<file path="config.mk">
export PLATFORM = ihp-sg13g2
export DESIGN_NAME = alu_exec_ctrl
export DESIGN_NICKNAME = d
export VERILOG_FILES = /design/src/rtl/alu_ctrl_pkg.sv /design/src/rtl/alu_operand_sel.sv /design/src/rtl/alu_exec_ctrl.sv
export SDC_FILE = /design/constraint.sdc
export NUM_CORES = 1
export LEC_CHECK = 0
export BUFFER_PORTS_ARGS = -buffer_cell sg13g2_buf_2
export CAP_MARGIN = 20
export CORE_ASPECT_RATIO = 1.75
export CORE_MARGIN = 20
export CORE_UTILIZATION = 45
export CTS_CLUSTER_DIAMETER = 100
export DETAILED_ROUTE_END_ITERATION = 12
export MAX_ROUTING_LAYER = Metal4
export PLACE_DENSITY = 0.76
export SYNTH_ARGS = -nofsm -noshare
export SYNTH_HDL_FRONTEND = slang
export SYNTH_HIERARCHICAL = 1
export SYNTH_SLANG_ARGS = --single-unit
</file>
<file path="constraint.sdc">
create_clock -name clk -period 1.54 [get_ports clk]
set_input_delay 0.077 -clock clk [delete_from_list [all_inputs] [get_ports clk]]
set_output_delay 0.077 -clock clk [all_outputs]
set_load 0.005 [all_outputs]
</file>
<file path="src/rtl/alu_ctrl_pkg.sv">
// Shared encodings for the ALU execute controller: FSM states, operand classes,
// funcode class masks and immediate opcodes.
package alu_ctrl_pkg;

  typedef enum logic [1:0] {
    ST_IDLE = 2'd0,
    ST_EXEC = 2'd1,
    ST_WAIT = 2'd2,
    ST_WB   = 2'd3
  } state_t;

  typedef enum logic [1:0] {
    CLS_RR   = 2'd0,
    CLS_RS   = 2'd1,
    CLS_IMM  = 2'd2,
    CLS_NONE = 2'd3
  } op_class_t;

  // Bit f set means funcode f belongs to the class.
  localparam logic [15:0] RR_FUNC_MASK = 16'h2CDD;  // 0,2,3,4,6,7,10,11,13
  localparam logic [15:0] RS_FUNC_MASK = 16'h1300;  // 8,9,12

  localparam logic [5:0] OPC_IMM_A = 6'h01;
  localparam logic [5:0] OPC_IMM_B = 6'h05;

  // RR wins over RS, and both win over the immediate opcodes.
  function automatic op_class_t classify(input logic [5:0] opcode);
    op_class_t cls;
    cls = CLS_NONE;
    if (RR_FUNC_MASK[opcode[3:0]])
      cls = CLS_RR;
    else if (RS_FUNC_MASK[opcode[3:0]])
      cls = CLS_RS;
    else if (opcode == OPC_IMM_A || opcode == OPC_IMM_B)
      cls = CLS_IMM;
    return cls;
  endfunction

endpackage

</file>
<file path="src/rtl/alu_operand_sel.sv">
// Combinational instruction classifier and ALU operand former.
module alu_operand_sel
  import alu_ctrl_pkg::*;
(
  input  logic [5:0]  opcode,
  input  logic [31:0] rs_data,
  input  logic [31:0] rt_data,
  input  logic [4:0]  shamt,
  input  logic [15:0] imm,
  output op_class_t   op_class,
  output logic [31:0] inp1,
  output logic [31:0] inp2
);

  always_comb begin
    op_class = classify(opcode);
    inp1     = '0;
    inp2     = '0;
    case (op_class)
      CLS_RR: begin
        inp1 = rs_data;
        inp2 = rt_data;
      end
      CLS_RS: begin
        inp1 = rs_data;
        inp2 = {27'b0, shamt};
      end
      CLS_IMM: begin
        inp1 = rs_data;
        inp2 = {{16{imm[15]}}, imm};
      end
      default: begin
        inp1 = '0;
        inp2 = '0;
      end
    endcase
  end

endmodule

</file>
<file path="src/rtl/alu_exec_ctrl.sv">
// ALU execute controller: accepts decoded instructions, launches the ALU and
// holds the result for write-back. Optional WAIT abort under ALU_TIMEOUT_EN.
//
// state | meaning
// IDLE  | ready for an instruction; non-ALU instructions pulse no_alu here
// EXEC  | operands registered, alu_start high for this single cycle
// WAIT  | waiting for alu_done (abort after TIMEOUT_CYC when enabled)
// WB    | wb_valid held with captured result until wb_ready
module alu_exec_ctrl
  import alu_ctrl_pkg::*;
#(
  parameter int unsigned TIMEOUT_CYC = 16
) (
  input  logic        clk,
  input  logic        rst_n,
  input  logic        instr_valid,
  output logic        instr_ready,
  input  logic [5:0]  opcode,
  input  logic [31:0] rs_data,
  input  logic [31:0] rt_data,
  input  logic [4:0]  shamt,
  input  logic [15:0] imm,
  output logic [31:0] alu_inp1,
  output logic [31:0] alu_inp2,
  output logic        alu_start,
  input  logic        alu_done,
  input  logic [31:0] alu_result,
  output logic        wb_valid,
  output logic [31:0] wb_data,
  input  logic        wb_ready,
  output logic        no_alu,
  output logic        timeout
);

  state_t      state;
  op_class_t   sel_class;
  logic [31:0] sel_inp1;
  logic [31:0] sel_inp2;
  logic        wait_expired;

  alu_operand_sel u_operand_sel (
    .opcode   (opcode),
    .rs_data  (rs_data),
    .rt_data  (rt_data),
    .shamt    (shamt),
    .imm      (imm),
    .op_class (sel_class),
    .inp1     (sel_inp1),
    .inp2     (sel_inp2)
  );

  // Gated by rst_n so the handshake is low for the whole reset window.
  assign instr_ready = rst_n & (state == ST_IDLE);

`ifdef ALU_TIMEOUT_EN
  localparam int unsigned CW = (TIMEOUT_CYC > 1) ? $clog2(TIMEOUT_CYC) : 1;
  logic [CW-1:0] wait_cnt;
  assign wait_expired = (wait_cnt == CW'(TIMEOUT_CYC - 1));
`else
  logic unused_cfg;
  assign unused_cfg   = ^TIMEOUT_CYC;
  assign wait_expired = 1'b0;
`endif

  always_ff @(posedge clk or negedge rst_n) begin
    if (!rst_n) begin
      state     <= ST_IDLE;
      alu_inp1  <= '0;
      alu_inp2  <= '0;
      alu_start <= 1'b0;
      wb_valid  <= 1'b0;
      wb_data   <= '0;
      no_alu    <= 1'b0;
      timeout   <= 1'b0;
`ifdef ALU_TIMEOUT_EN
      wait_cnt  <= '0;
`endif
    end else begin
      alu_start <= 1'b0;
      no_alu    <= 1'b0;
      timeout   <= 1'b0;
      case (state)
        ST_IDLE: begin
          if (instr_valid) begin
            if (sel_class == CLS_NONE) begin
              no_alu <= 1'b1;
            end else begin
              alu_inp1  <= sel_inp1;
              alu_inp2  <= sel_inp2;
              alu_start <= 1'b1;
              state     <= ST_EXEC;
            end
          end
        end
        ST_EXEC: begin
          state <= ST_WAIT;
`ifdef ALU_TIMEOUT_EN
          wait_cnt <= '0;
`endif
        end
        ST_WAIT: begin
          if (alu_done) begin
            wb_data  <= alu_result;
            wb_valid <= 1'b1;
            state    <= ST_WB;
          end else if (wait_expired) begin
            timeout <= 1'b1;
            state   <= ST_IDLE;
          end
`ifdef ALU_TIMEOUT_EN
          if (!alu_done && !wait_expired)
            wait_cnt <= wait_cnt + 1'b1;
`endif
        end
        ST_WB: begin
          if (wb_ready) begin
            wb_valid <= 1'b0;
            state    <= ST_IDLE;
          end
        end
        default: state <= ST_IDLE;
      endcase
    end
  end

endmodule

</file>
# After elaboration in Yosys (flattened, before gate mapping)
# Memory sizes are Yosys's and may differ from the RTL's.
# Index checks and enable logic that the tools add are counted.
# Widths: inputs -> output; s select.
totals:
  register_bits: 101
  rom_bits: 32
  input_bits: 128
  output_inout_bits: 101
  wordCells: 54
  memories: 2
op_classes:
  magnitude_cmp: 1
  eq_ne: 12
  muxes: 21
  bitwise_logic: 2
  reduce_logical: 9
memory_table:
  columns: ["memory", "depth", "width", "read_ports", "rd_ports_with_merged_regs", "wr", "line_no", "text"]
  rows:
  - ["(name not given)", 16, 1, 1, 0, 0, "alu_ctrl_pkg.sv:30", "if (RR_FUNC_MASK[opcode[3:0]])"]
  - ["(name not given)", 16, 1, 1, 0, 0, "alu_ctrl_pkg.sv:32", "else if (RS_FUNC_MASK[opcode[3:0]])"]
ops:
  columns: ["op", "n"]
  rows:
  - ["$pmux 32 s3", 1]
  - ["$mux 32", 1]
  - ["$mux 2", 6]
  - ["$mux 1", 11]
  - ["$eq 2x2->1 const B", 4]
  - ["$ne 2x2->1 const B", 4]
  - ["$pmux 2 s4", 1]
  - ["$eq 6x1->1 const B", 1]
  - ["$eq 6x3->1 const B", 1]
  - ["$reduce_and 3->1", 2]
  - ["$lt 4x5->1 const B", 1]
  - ["$eq 2x1->1 const B", 2]
  - ["$logic_not 2->1", 2]
  - ["$reduce_and 4->1", 1]
  - ["$reduce_or 3->1", 1]
  - ["$pmux 1 s2", 1]
  - ["$reduce_and 2->1", 1]
  - ["$reduce_bool 2->1", 1]
  - ["$and 1x1->1", 1]
  - ["$logic_or 1x1->1", 1]
  - ["$not 1->1", 1]

# Logic depth before layout (Yosys ltp)
# Gate-level depths: netlist (run 1).
logic_depth:
  word_depth: 9
  ltp_mapped: 11
  depth_no_buf: 6

# By module
# Netlist (run 1), hierarchy kept.
by_module_without_submodules:
  columns: ["mod", "instances", "cells_per_inst", "area_per_inst_um2", "seq_area_each_um2"]
  rows:
  - ["alu_exec_ctrl", 1, 226, 6994.5, 4947.9]
  - ["alu_operand_sel", 1, 192, 1654.5, 0.0]

# Worst setup path after synthesis (run 1)
# No wires, ideal clock.
synth_path:
  path_kind: "input -> register"
  startpoint: "in opcode[1]"
  endpoint: "reg alu_inp2[0]"
  setup_time_ns: 0.122
  t_arrival_ns: 1.165
  required_time_ns: 1.418
  slack_ns: 0.253
  cell_stages: 9
  n_path_buf: 3
  cell_sequence: "nand2b_2 > a221oi_1 > buf_4 > and2_1 > nand2_1 > nand3_1 > buf_4 > buf_4 > mux2_1"
synth_between:
  elab_chain_cells: 8
  word_cells_on_any_way: 17
  cone_classes: "eq/ne (5); mux (6); bitwise (1); reduce/logical (3); memory (2)"
synth_lines:
  columns: ["item", "line_no", "text"]
  rows:
  - ["start: declaration", "alu_exec_ctrl.sv:18", "input logic [5:0] opcode,"]
  - ["branches (longest 4 deep; another with $mem_v2 16x1)", null, null]
  - ["$mux 2 *", "alu_ctrl_pkg.sv:30", null]
  - ["net sel_class[0]", "alu_exec_ctrl.sv:36", "op_class_t sel_class;"]
  - ["$eq 2x2->1", "alu_exec_ctrl.sv:85", "if (sel_class == CLS_NONE) begin"]
  - ["$not 1->1 (no source line)", null, null]
  - ["$reduce_and 3->1 (no source line)", null, null]
  - ["end signal: assignment", "alu_exec_ctrl.sv:89", "alu_inp2 <= sel_inp2;"]
  - ["end: declaration", "alu_exec_ctrl.sv:24", "output logic [31:0] alu_inp2,"]
# Mark *: on every way through the listed nets, which the timed path passes. The select of a mux whose other input is x is not followed.
# A chain may end at the register's enable or synchronous reset.

# Worst setup path after layout (run 1)
layout_path:
  startpoint: "reg state[1]"
  endpoint: "reg wb_data[9]"
layout_between:
  elab_chain_cells: 2
layout_lines:
  columns: ["item", "line_no", "text"]
  rows:
  - ["start: declaration", "alu_exec_ctrl.sv:35", "state_t state;"]
  - ["start signal: assignment", "alu_exec_ctrl.sv:67", "state <= ST_IDLE;"]
  - ["start signal: assignment", "alu_exec_ctrl.sv:91", "state <= ST_EXEC;"]
  - ["start signal: assignment", "alu_exec_ctrl.sv:96", "state <= ST_WAIT;"]
  - ["$eq 2x2->1", "alu_exec_ctrl.sv:82", "case (state)"]
  - ["$reduce_and 2->1 (no source line)", null, null]
  - ["end signal: assignment", "alu_exec_ctrl.sv:103", "wb_data <= alu_result;"]
  - ["end: declaration", "alu_exec_ctrl.sv:29", "output logic [31:0] wb_data,"]
# Every way passes these cells.

==> results.sh, run 1 <==
export IMPL_setup_tns_ps=0
export IMPL_area_delta_synth_final_pct=44.9
export IMPL_port_buffers=227
export IMPL_die_h_um=223
export IMPL_routed_wl_um=23500
export IMPL_outcome="finished, violations left"
export IMPL_clk_pin_slew_worst_paths_ps=30
export IMPL_setup_viol=0
export IMPL_via_count=4222
export IMPL_core_rowCount=47
export IMPL_wl_metal3_um=10000
export IMPL_drive_gt1_frac=0.358
export IMPL_fmax_mhz=883
export IMPL_metal2Wirelength_um=12400
export IMPL_cts_tree="built"
export IMPL_clockBufferDepth=2
export IMPL_wl_per_cell_um=31.3
export IMPL_finalHoldViolations=0
export IMPL_violations="fanout limit"
export IMPL_worstMarginPinSlew_ps=393
export IMPL_p_total_mw=10.8
export IMPL_overflow=0
export IMPL_final_util=0.674
export IMPL_skew_ps=10.4
export IMPL_synthCells=418
export IMPL_rsz0062_at_grt="no"
export IMPL_coreArea_um2=18600
export IMPL_antenna_cells=0
export IMPL_slew_violations=0
export IMPL_die_area_um2=32300
export IMPL_first_pass_iters=4
export IMPL_via_per_inst=5.64
export IMPL_syn_area_um2=8650
export IMPL_clock_sinks=101
export IMPL_grt_pass1_vias=4410
export IMPL_nets=868
export IMPL_cp_end_kind="flop"
export IMPL_slew_headroom=0.843
export IMPL_grt_antenna_before_repair=0
export IMPL_mostFrequentLayoutCell="buf_2"
export IMPL_synth_yosys_seq_area_share=0.572
export IMPL_path_class="flop to flop"
export IMPL_dp_hpwl_um=18200
export IMPL_drv_fanout=1
export IMPL_finalCriticalPeriod_ps=1130
export IMPL_fp_dieW_um=145
export IMPL_ios=229
export IMPL_ir_drop_mv=8.55
export IMPL_cts_post_setup_buffers_inserted=0
export IMPL_track_usage=0.137
export IMPL_path_max_fanout=8
export IMPL_clk_latency_ps=300
export IMPL_final_cell_mix="229 x buf_2, 101 x dfrbpq_1, 97 x mux2_1"
export IMPL_synthesis_nets=546
export IMPL_min_path_type="input pin to flop"
export IMPL_drtAntennaViolNets=0
export IMPL_syn_avg_cell_area_um2=20.7
export IMPL_ys_ff_latch=101
export IMPL_p_leak_nw=499
export IMPL_drc=0
export IMPL_synth_warnings=4
export IMPL_worstPathArrival_ps=1310
export IMPL_grt_max_degree=17
export IMPL_cts_root_buf="buf_8"
export IMPL_synthFlopType="dfrbpq_1"
export IMPL_start_kind="flop"
export IMPL_numCtsBuffers=17
export IMPL_critPathRequiredTime_ps=1720
export IMPL_rrSetupSlack_ps=410
export IMPL_power_density_nw_per_um2=865
export IMPL_maxCapViolCount=0
export IMPL_min_path_cells=4
export IMPL_r2r_cells=5
export IMPL_first_iter_violations=196
export IMPL_place_congestion=0.773
export IMPL_htreeDepth=4
export IMPL_initial_core_util=0.465
export IMPL_nWellTaps=0
export IMPL_grt_pass1_wl_um=34700
export IMPL_finalCritPeriodShare=0.735
export IMPL_wl_metal4_um=1050
export IMPL_synthDistinctLibCells=27
[state kept, by name (all words and copies together), names as in the netlist]
| register | flops |
|---|---|
| alu_inp1 | 32 |
| alu_inp2 | 32 |
| wb_data | 32 |
| state | 2 |
| alu_start | 1 |
| no_alu | 1 |
| wb_valid | 1 |
[worst max-delay path: stages, from the launching register on]
cell	delay [ps]
dfrbpq_1	260
nand2_1	90
nor2_2	190
buf_8	140
buf_2	140
mux2_1	190
[logic make-up (layout without fill, tap and decap cells)]
kind of cell,count (synthesis),in the layout,share of synthesized area
flip-flops,101,101,0.572
multiplexers,97,97,0.203
AND/OR/NAND/NOR,91,91,0.103
buffers and inverters,90,421,0.0785
AO/OA/AOI/OAI,38,38,0.0421
other,1,1,0.000839
[power by group]
group	total (mW)	switching, mW	internal, mW
logic	2.76	1.01	1.75
clock network	2.34	0.768	1.58
registers	5.74	0.466	5.27
[routing by layer]
layer,GRT usage,vias to the layer above,part of all wire
Metal1,-,2168,-
Metal2,0.258,1928,0.53
Metal3,0.145,126,0.43
Metal4,0.00621,0,0.045
Metal5,-,-,0
[cell usage after synthesis, types with 2 or more instances]
master	n	area, um^2
a22oi_1	6	65.1
and2_1	4	36.3
buf_1	9	65.3
buf_2	7	63.5
buf_4	10	145
buf_8	3	70.8
dfrbpq_1	101	4950
inv_1	60	327
mux2_1	97	1760
nand2_1	5	36.3
nand3_1	12	109
nand4_1	21	229
nor2_2	3	32.7
nor2b_1	7	63.5
nor2b_2	2	25.4
nor3_1	32	290
o21ai_1	29	263
[through the flow]
step	hold slack [ps]	cells	worst slack (ps)	area [um^2]
after floorplan	174	418	253	8650
after global placement	267	683	259	11100
after detailed placement	267	684	125	11100
after CTS	23.4	746	406	12500
after global routing	1.30	749	344	12500
final	32.4	749	408	12500
[layout make-up]
class | count | area, um^2
sequential | 101 | 4950
fill | 829 | 6060
clock inverter | 11 | 59.9
clock buffer | 17 | 749
multi-input combinational | 226 | 3020
inverter | 61 | 334
timing repair buffer | 332 | 3420
tie | 1 | 7.26
[repair_timing]
item                                   4_1_cts  5_1_grt
gates resized for setup                      0        0
hold buffers                                34        3
endpoints found under the hold margin       34        3
[worst paths after layout]
path                        startpoint            to
max                           state[1]    wb_data[9]
min                        rs_data[27]  alu_inp1[27]
max reg2reg                   state[1]    wb_data[9]
min reg2reg                   wb_valid      wb_valid
max in group asynchronous        rst_n   wb_data[17]
min in group asynchronous        rst_n  alu_inp1[14]
Power figures use the tool's default switching activity.
==> run 2, diff against run 1 <==
--- a/config.mk
+++ b/config.mk
@@ -9,11 +9,11 @@
 export CAP_MARGIN = 20
 export CORE_ASPECT_RATIO = 1.75
 export CORE_MARGIN = 20
-export CORE_UTILIZATION = 45
+export CORE_UTILIZATION = 44
 export CTS_CLUSTER_DIAMETER = 100
 export DETAILED_ROUTE_END_ITERATION = 12
 export MAX_ROUTING_LAYER = Metal4
-export PLACE_DENSITY = 0.76
+export PLACE_DENSITY = 0.78
 export SYNTH_ARGS = -nofsm -noshare
 export SYNTH_HDL_FRONTEND = slang
 export SYNTH_HIERARCHICAL = 1
==> constraint.sdc (replaced) <==
create_clock -name clk -period 0.9 [get_ports clk]
set_input_delay 0.045 -clock clk [delete_from_list [all_inputs] [get_ports clk]]
set_output_delay 0.045 -clock clk [all_outputs]
set_load 0.005 [all_outputs]
==> run 2 against run 1 <==
  * The flow finishes with violations (fanout limit, setup timing)
  * Power grew 77%
  * Cell count grew 5.3%
  * Utilization grew 1.8 points
  * Highest routed layer unchanged
==> results.sh, run 2 (same netlist as run 1, synthesis figures left out) <==
export IMPL_ir_drop_mv=20.3
export IMPL_core_rowCount=48
export IMPL_outcome="finished, violations left"
export IMPL_setup_tns_ps=-2200
export IMPL_cts_tree="built"
export IMPL_track_usage=0.143
export IMPL_overflow=0
export IMPL_worstMarginPinSlew_ps=260
export IMPL_critPathRequiredTime_ps=1080
export IMPL_maxCapViolCount=0
export IMPL_wl_per_cell_um=31.8
export IMPL_first_iter_violations=309
export IMPL_path_class="input pin to flop"
export IMPL_grt_pass1_wl_um=36800
export IMPL_drv_fanout=1
export IMPL_slew_headroom=0.896
export IMPL_use_metal2=0.280
export IMPL_top_regs="alu_inp1: 32 flops, alu_inp2: 32 flops, wb_data: 32 flops"
export IMPL_clock_sinks=101
export IMPL_cp_end_kind="flop"
export IMPL_grt_max_degree=17
export IMPL_port_buffers=227
export IMPL_via_count=4594
export IMPL_cts_root_buf="buf_8"
export IMPL_seq_area_um2=4950
export IMPL_routed_wl_um=25100
export IMPL_slew_violations=0
export IMPL_antenna_cells=0
export IMPL_finalCriticalPeriod_ps=964
export IMPL_htreeDepth=4
export IMPL_clk_latency_ps=300
export IMPL_grt_antenna_before_repair=0
export IMPL_clockBufferDepth=2
export IMPL_mostFrequentLayoutCell="buf_2"
export IMPL_first_pass_iters=5
export IMPL_top_usage_layer="Metal2"
export IMPL_fmax_mhz=1040
export IMPL_rsz0062_at_grt="yes"
export IMPL_min_path_type="input pin to flop"
export IMPL_drc=0
export IMPL_fill_cells=801
export IMPL_die_h_um=225
export IMPL_drive_gt1_frac=0.378
export IMPL_finalHoldViolations=0
export IMPL_die_area_um2=32900
export IMPL_grt_pass1_vias=4703
export IMPL_p_total_mw=19.2
export IMPL_start_kind="input pin"
export IMPL_violations="fanout limit, setup timing"
export IMPL_power_density_nw_per_um2=1440
export IMPL_finalCritPeriodShare=1.07
export IMPL_drtAntennaViolNets=0
export IMPL_area_delta_synth_final_pct=53.4
export IMPL_fp_dieW_um=146
export IMPL_via_per_inst=5.82
export IMPL_multi_input_area_um2=3020
export IMPL_grt_util_metal4=0.00475
export IMPL_initial_core_util=0.451
export IMPL_path_max_fanout=8
export IMPL_final_cell_mix="237 x buf_2, 100 x dfrbpq_1, 97 x mux2_1"
export IMPL_layout_setup_ws_ps=-64.2
export IMPL_ios=229
export IMPL_worstPathArrival_ps=1140
export IMPL_p_leak_nw=508
export IMPL_skew_ps=4.53
export IMPL_clk_pin_slew_worst_paths_ps=30
export IMPL_dp_hpwl_um=19100
export IMPL_setup_viol=73
export IMPL_place_congestion=0.744
export IMPL_numCtsBuffers=17
export IMPL_nets=908
export IMPL_coreArea_um2=19200
export IMPL_nWellTaps=0
export IMPL_grtUsagemetal3=0.143
[run 2: cell count changes in the layout (fill, tap and decap cells not counted), moves of 4 or more]
cell,delta
buf_1,+4
buf_16,+5
buf_2,+8
buf_4,+8
buf_8,+5
dlygate4sd3_1,+10
[run 2: area by class of cell]
class,instances,area share
clock buffers,17,0.0565
flip-flops and latches,101,0.373
inverters,61,0.0253
tie cells,1,0.000547
repair buffers,372,0.312
clock inverters,11,0.00451
multi-input cells,226,0.228
[run 2: through the flow]
step	util	setup WS (ps)	std cells	cell area, um^2	hold WS, ps
2_1_floorplan	-	-281	418	8850	142
3_3_place_gp	0.593	-326	703	11400	233
3_5_place_dp	0.594	-529	705	11400	234
4_1_cts	0.687	-53.0	785	13200	1.26
5_1_grt	0.692	-88.1	789	13300	2.01
6_report	0.692	-64.2	789	13300	12.8
[run 2: per-layer routing]
layer | vias to the layer above | routed length, um
Metal5 | - | 0
Metal1 | 2245 | -
Metal4 | 0 | 1090
Metal2 | 2183 | 13800
Metal3 | 166 | 10200
[run 2: path summary, 6_finish.rpt]
check                              from      endpoint  slack (ps)  cells past startpoint
setup reg to reg               state[1]  alu_inp1[26]         -60                      7
hold reg to reg            alu_inp1[31]  alu_inp1[31]         320                      1
min in group asynchronous         rst_n  alu_inp2[30]         100                      2
hold / removal               rs_data[5]   alu_inp1[5]          10                      4
max in group asynchronous         rst_n    wb_data[4]         510                      3
setup / recovery              opcode[1]   alu_inp1[6]         -60                     11
[run 2: power breakdown]
part / switching, mW / internal [mW]
Clock: 1.34 / 2.70
Combinational: 1.90 / 3.37
Sequential: 0.808 / 9.03
[run 2: worst max-delay path, stage by stage]
cell and delay (ps):
buf_4 70, nand2b_2 110, a221oi_1 170, and2_1 150
nand2_2 50, nand3_1 50, buf_4 110, buf_16 80
buf_1 80, buf_8 70, mux2_1 150
[run 2: timing repair]
item / in CTS / in global routing
setup endpoints to repair: 56 / 94
gates resized for setup: 17 / 7
hold endpoints to repair: 46 / 1
setup buffers: 7 / 4
pin swaps: 4 / 5
hold buffers: 46 / 1
==> run 3, diff against run 2 <==
--- a/config.mk
+++ b/config.mk
@@ -12,6 +12,7 @@
 export CORE_UTILIZATION = 44
 export CTS_CLUSTER_DIAMETER = 100
 export DETAILED_ROUTE_END_ITERATION = 12
+export HOLD_SLACK_MARGIN = 0.03
 export MAX_ROUTING_LAYER = Metal4
 export PLACE_DENSITY = 0.78
 export SYNTH_ARGS = -nofsm -noshare
==> run 3 against run 2 <==
  * The flow still finishes with violations (fanout limit, setup timing)
  * Power up 0.74%
  * Sequential share of layout area fell by 1.7 points
  * Die area is the same
  * Utilization grew 3.3 points
  * Sequential cell count unchanged
  * Clock power is essentially flat
  * Sequential power about the same
  * Register-to-register slack is essentially flat
  * Highest routed layer unchanged
==> results.sh, run 3 (same netlist as run 1, synthesis figures left out) <==
export IMPL_mostFrequentLayoutCell="buf_2"
export IMPL_drc=0
export IMPL_finalCriticalPeriod_ps=958
export IMPL_clock_sinks=101
export IMPL_numCtsBuffers=17
export IMPL_power_density_nw_per_um2=1390
export IMPL_grt_pass1_vias=4893
export IMPL_final_util=0.726
export IMPL_rsz0062_at_grt="yes"
export IMPL_cp_end_kind="flop"
export IMPL_coreArea_um2=19200
export IMPL_nets=948
export IMPL_cts_root_buf="buf_8"
export IMPL_grt_max_degree=17
export IMPL_setup_viol=62
export IMPL_finalHoldViolations=0
export IMPL_grt_antenna_before_repair=0
export IMPL_skew_ps=5.33
export IMPL_clk_latency_ps=300
export IMPL_initial_core_util=0.451
export IMPL_holdWs_ps=37.2
export IMPL_worstPathArrival_ps=1130
export IMPL_min_path_type="input pin to flop"
export IMPL_grtUsagemetal3=0.146
export IMPL_die_h_um=225
export IMPL_critPathRequiredTime_ps=1080
export IMPL_p_leak_nw=483
export IMPL_ir_drop_mv=17.9
export IMPL_outcome="finished, violations left"
export IMPL_finalCritPeriodShare=1.06
export IMPL_clockBufferDepth=2
export IMPL_area_delta_synth_final_pct=60.8
export IMPL_via_per_inst=5.90
export IMPL_track_usage=0.154
export IMPL_p_total_mw=19.3
export IMPL_drv_fanout=1
export IMPL_fin_area_um2=13900
export IMPL_overflow=0
export IMPL_maxCapViolCount=0
export IMPL_die_area_um2=32900
export IMPL_clk_pin_slew_worst_paths_ps=30
export IMPL_start_kind="input pin"
export IMPL_fp_dieW_um=146
export IMPL_via_count=4891
export IMPL_grt_pass1_wl_um=39700
export IMPL_routed_wl_um=27200
export IMPL_fmax_mhz=1040
export IMPL_pre_cts_slack_ps=-529
export IMPL_worstMarginPinSlew_ps=254
export IMPL_wl_per_cell_um=32.8
export IMPL_htreeDepth=4
export IMPL_path_class="input pin to flop"
export IMPL_top_usage_layer="Metal2"
export IMPL_port_buffers=227
export IMPL_grt_util_metal4=0.00684
export IMPL_top_regs="alu_inp1: 32 flops, alu_inp2: 32 flops, wb_data: 32 flops"
export IMPL_use_metal2=0.312
export IMPL_seq_area_um2=4950
export IMPL_place_congestion=0.744
export IMPL_layout_setup_ws_ps=-57.9
export IMPL_first_iter_violations=287
export IMPL_dp_hpwl_um=19100
export IMPL_ios=229
export IMPL_drive_gt1_frac=0.363
export IMPL_slew_violations=0
export IMPL_final_cell_mix="240 x buf_2, 100 x dfrbpq_1, 97 x mux2_1"
export IMPL_drtAntennaViolNets=0
export IMPL_core_rowCount=48
export IMPL_antenna_cells=0
export IMPL_violations="fanout limit, setup timing"
export IMPL_fill_cells=764
export IMPL_first_pass_iters=5
export IMPL_nWellTaps=0
export IMPL_cts_tree="built"
export IMPL_slew_headroom=0.899
export IMPL_placed_cell_area_um2=11400
export IMPL_multi_input_area_um2=3020
export IMPL_path_max_fanout=8
==> run 3: cell count changes in the layout (fill, tap and decap cells not counted) <==
cell / previous run / this run
buf_1: 57 / 54
buf_16: 23 / 22
buf_2: 237 / 240
buf_8: 17 / 18
dlygate4sd3_1: 47 / 87
==> run 3: worst paths after layout <==
path,cells after the start,slack (ps),from,endpoint
worst max-delay path,10,-60,opcode[1],alu_inp1[10]
worst min-delay path,4,40,rs_data[4],alu_inp1[4]
worst max register to register,7,-50,state[1],alu_inp1[26]
worst min register to register,1,320,wb_data[30],wb_data[30]
max in group asynchronous,3,500,rst_n,wb_data[9]
min in group asynchronous,2,100,rst_n,alu_inp2[30]
==> run 3: final cells by class <==
cell class / count / area share
repair buffers: 412 / 0.344
clock buffers: 17 / 0.0539
tie cells: 1 / 0.000522
clock inverters: 11 / 0.00431
inverters: 61 / 0.0241
flip-flops and latches: 101 / 0.356
multi-input cells: 226 / 0.217
==> run 3: stage by stage <==
stage | instances | setup TNS, ps
after floorplan | 418 | -17500
after global placement | 703 | -17250
after global routing | 829 | -3260
after CTS | 824 | -1000
final | 829 | -1360
after detailed placement | 705 | -21080
==> run 3: routing by layer <==
layer,vias up,wire [um]
Metal5,-,0
Metal4,0,1550
Metal3,227,10400
Metal2,2336,15200
Metal1,2328,-
==> run 3: critical path, cell delays in order <==
cell	delay [ps]
buf_4	70
nand2b_2	110
a221oi_1	170
and2_1	150
nand2_2	50
nand3_1	50
buf_4	110
buf_16	80
buf_4	120
mux2_1	180
==> run 3: what timing repair did <==
item,CTS,global route
endpoints found under the setup margin,56,95
endpoints found under the hold margin,80,2
gates resized for setup,17,8
setup buffers,7,4
hold buffers,85,2
pin swaps,4,5
==> run 3: where the power goes <==
part	switching, mW	internal (mW)
logic	1.95	3.45
registers	0.831	9.03
clock network	1.34	2.70
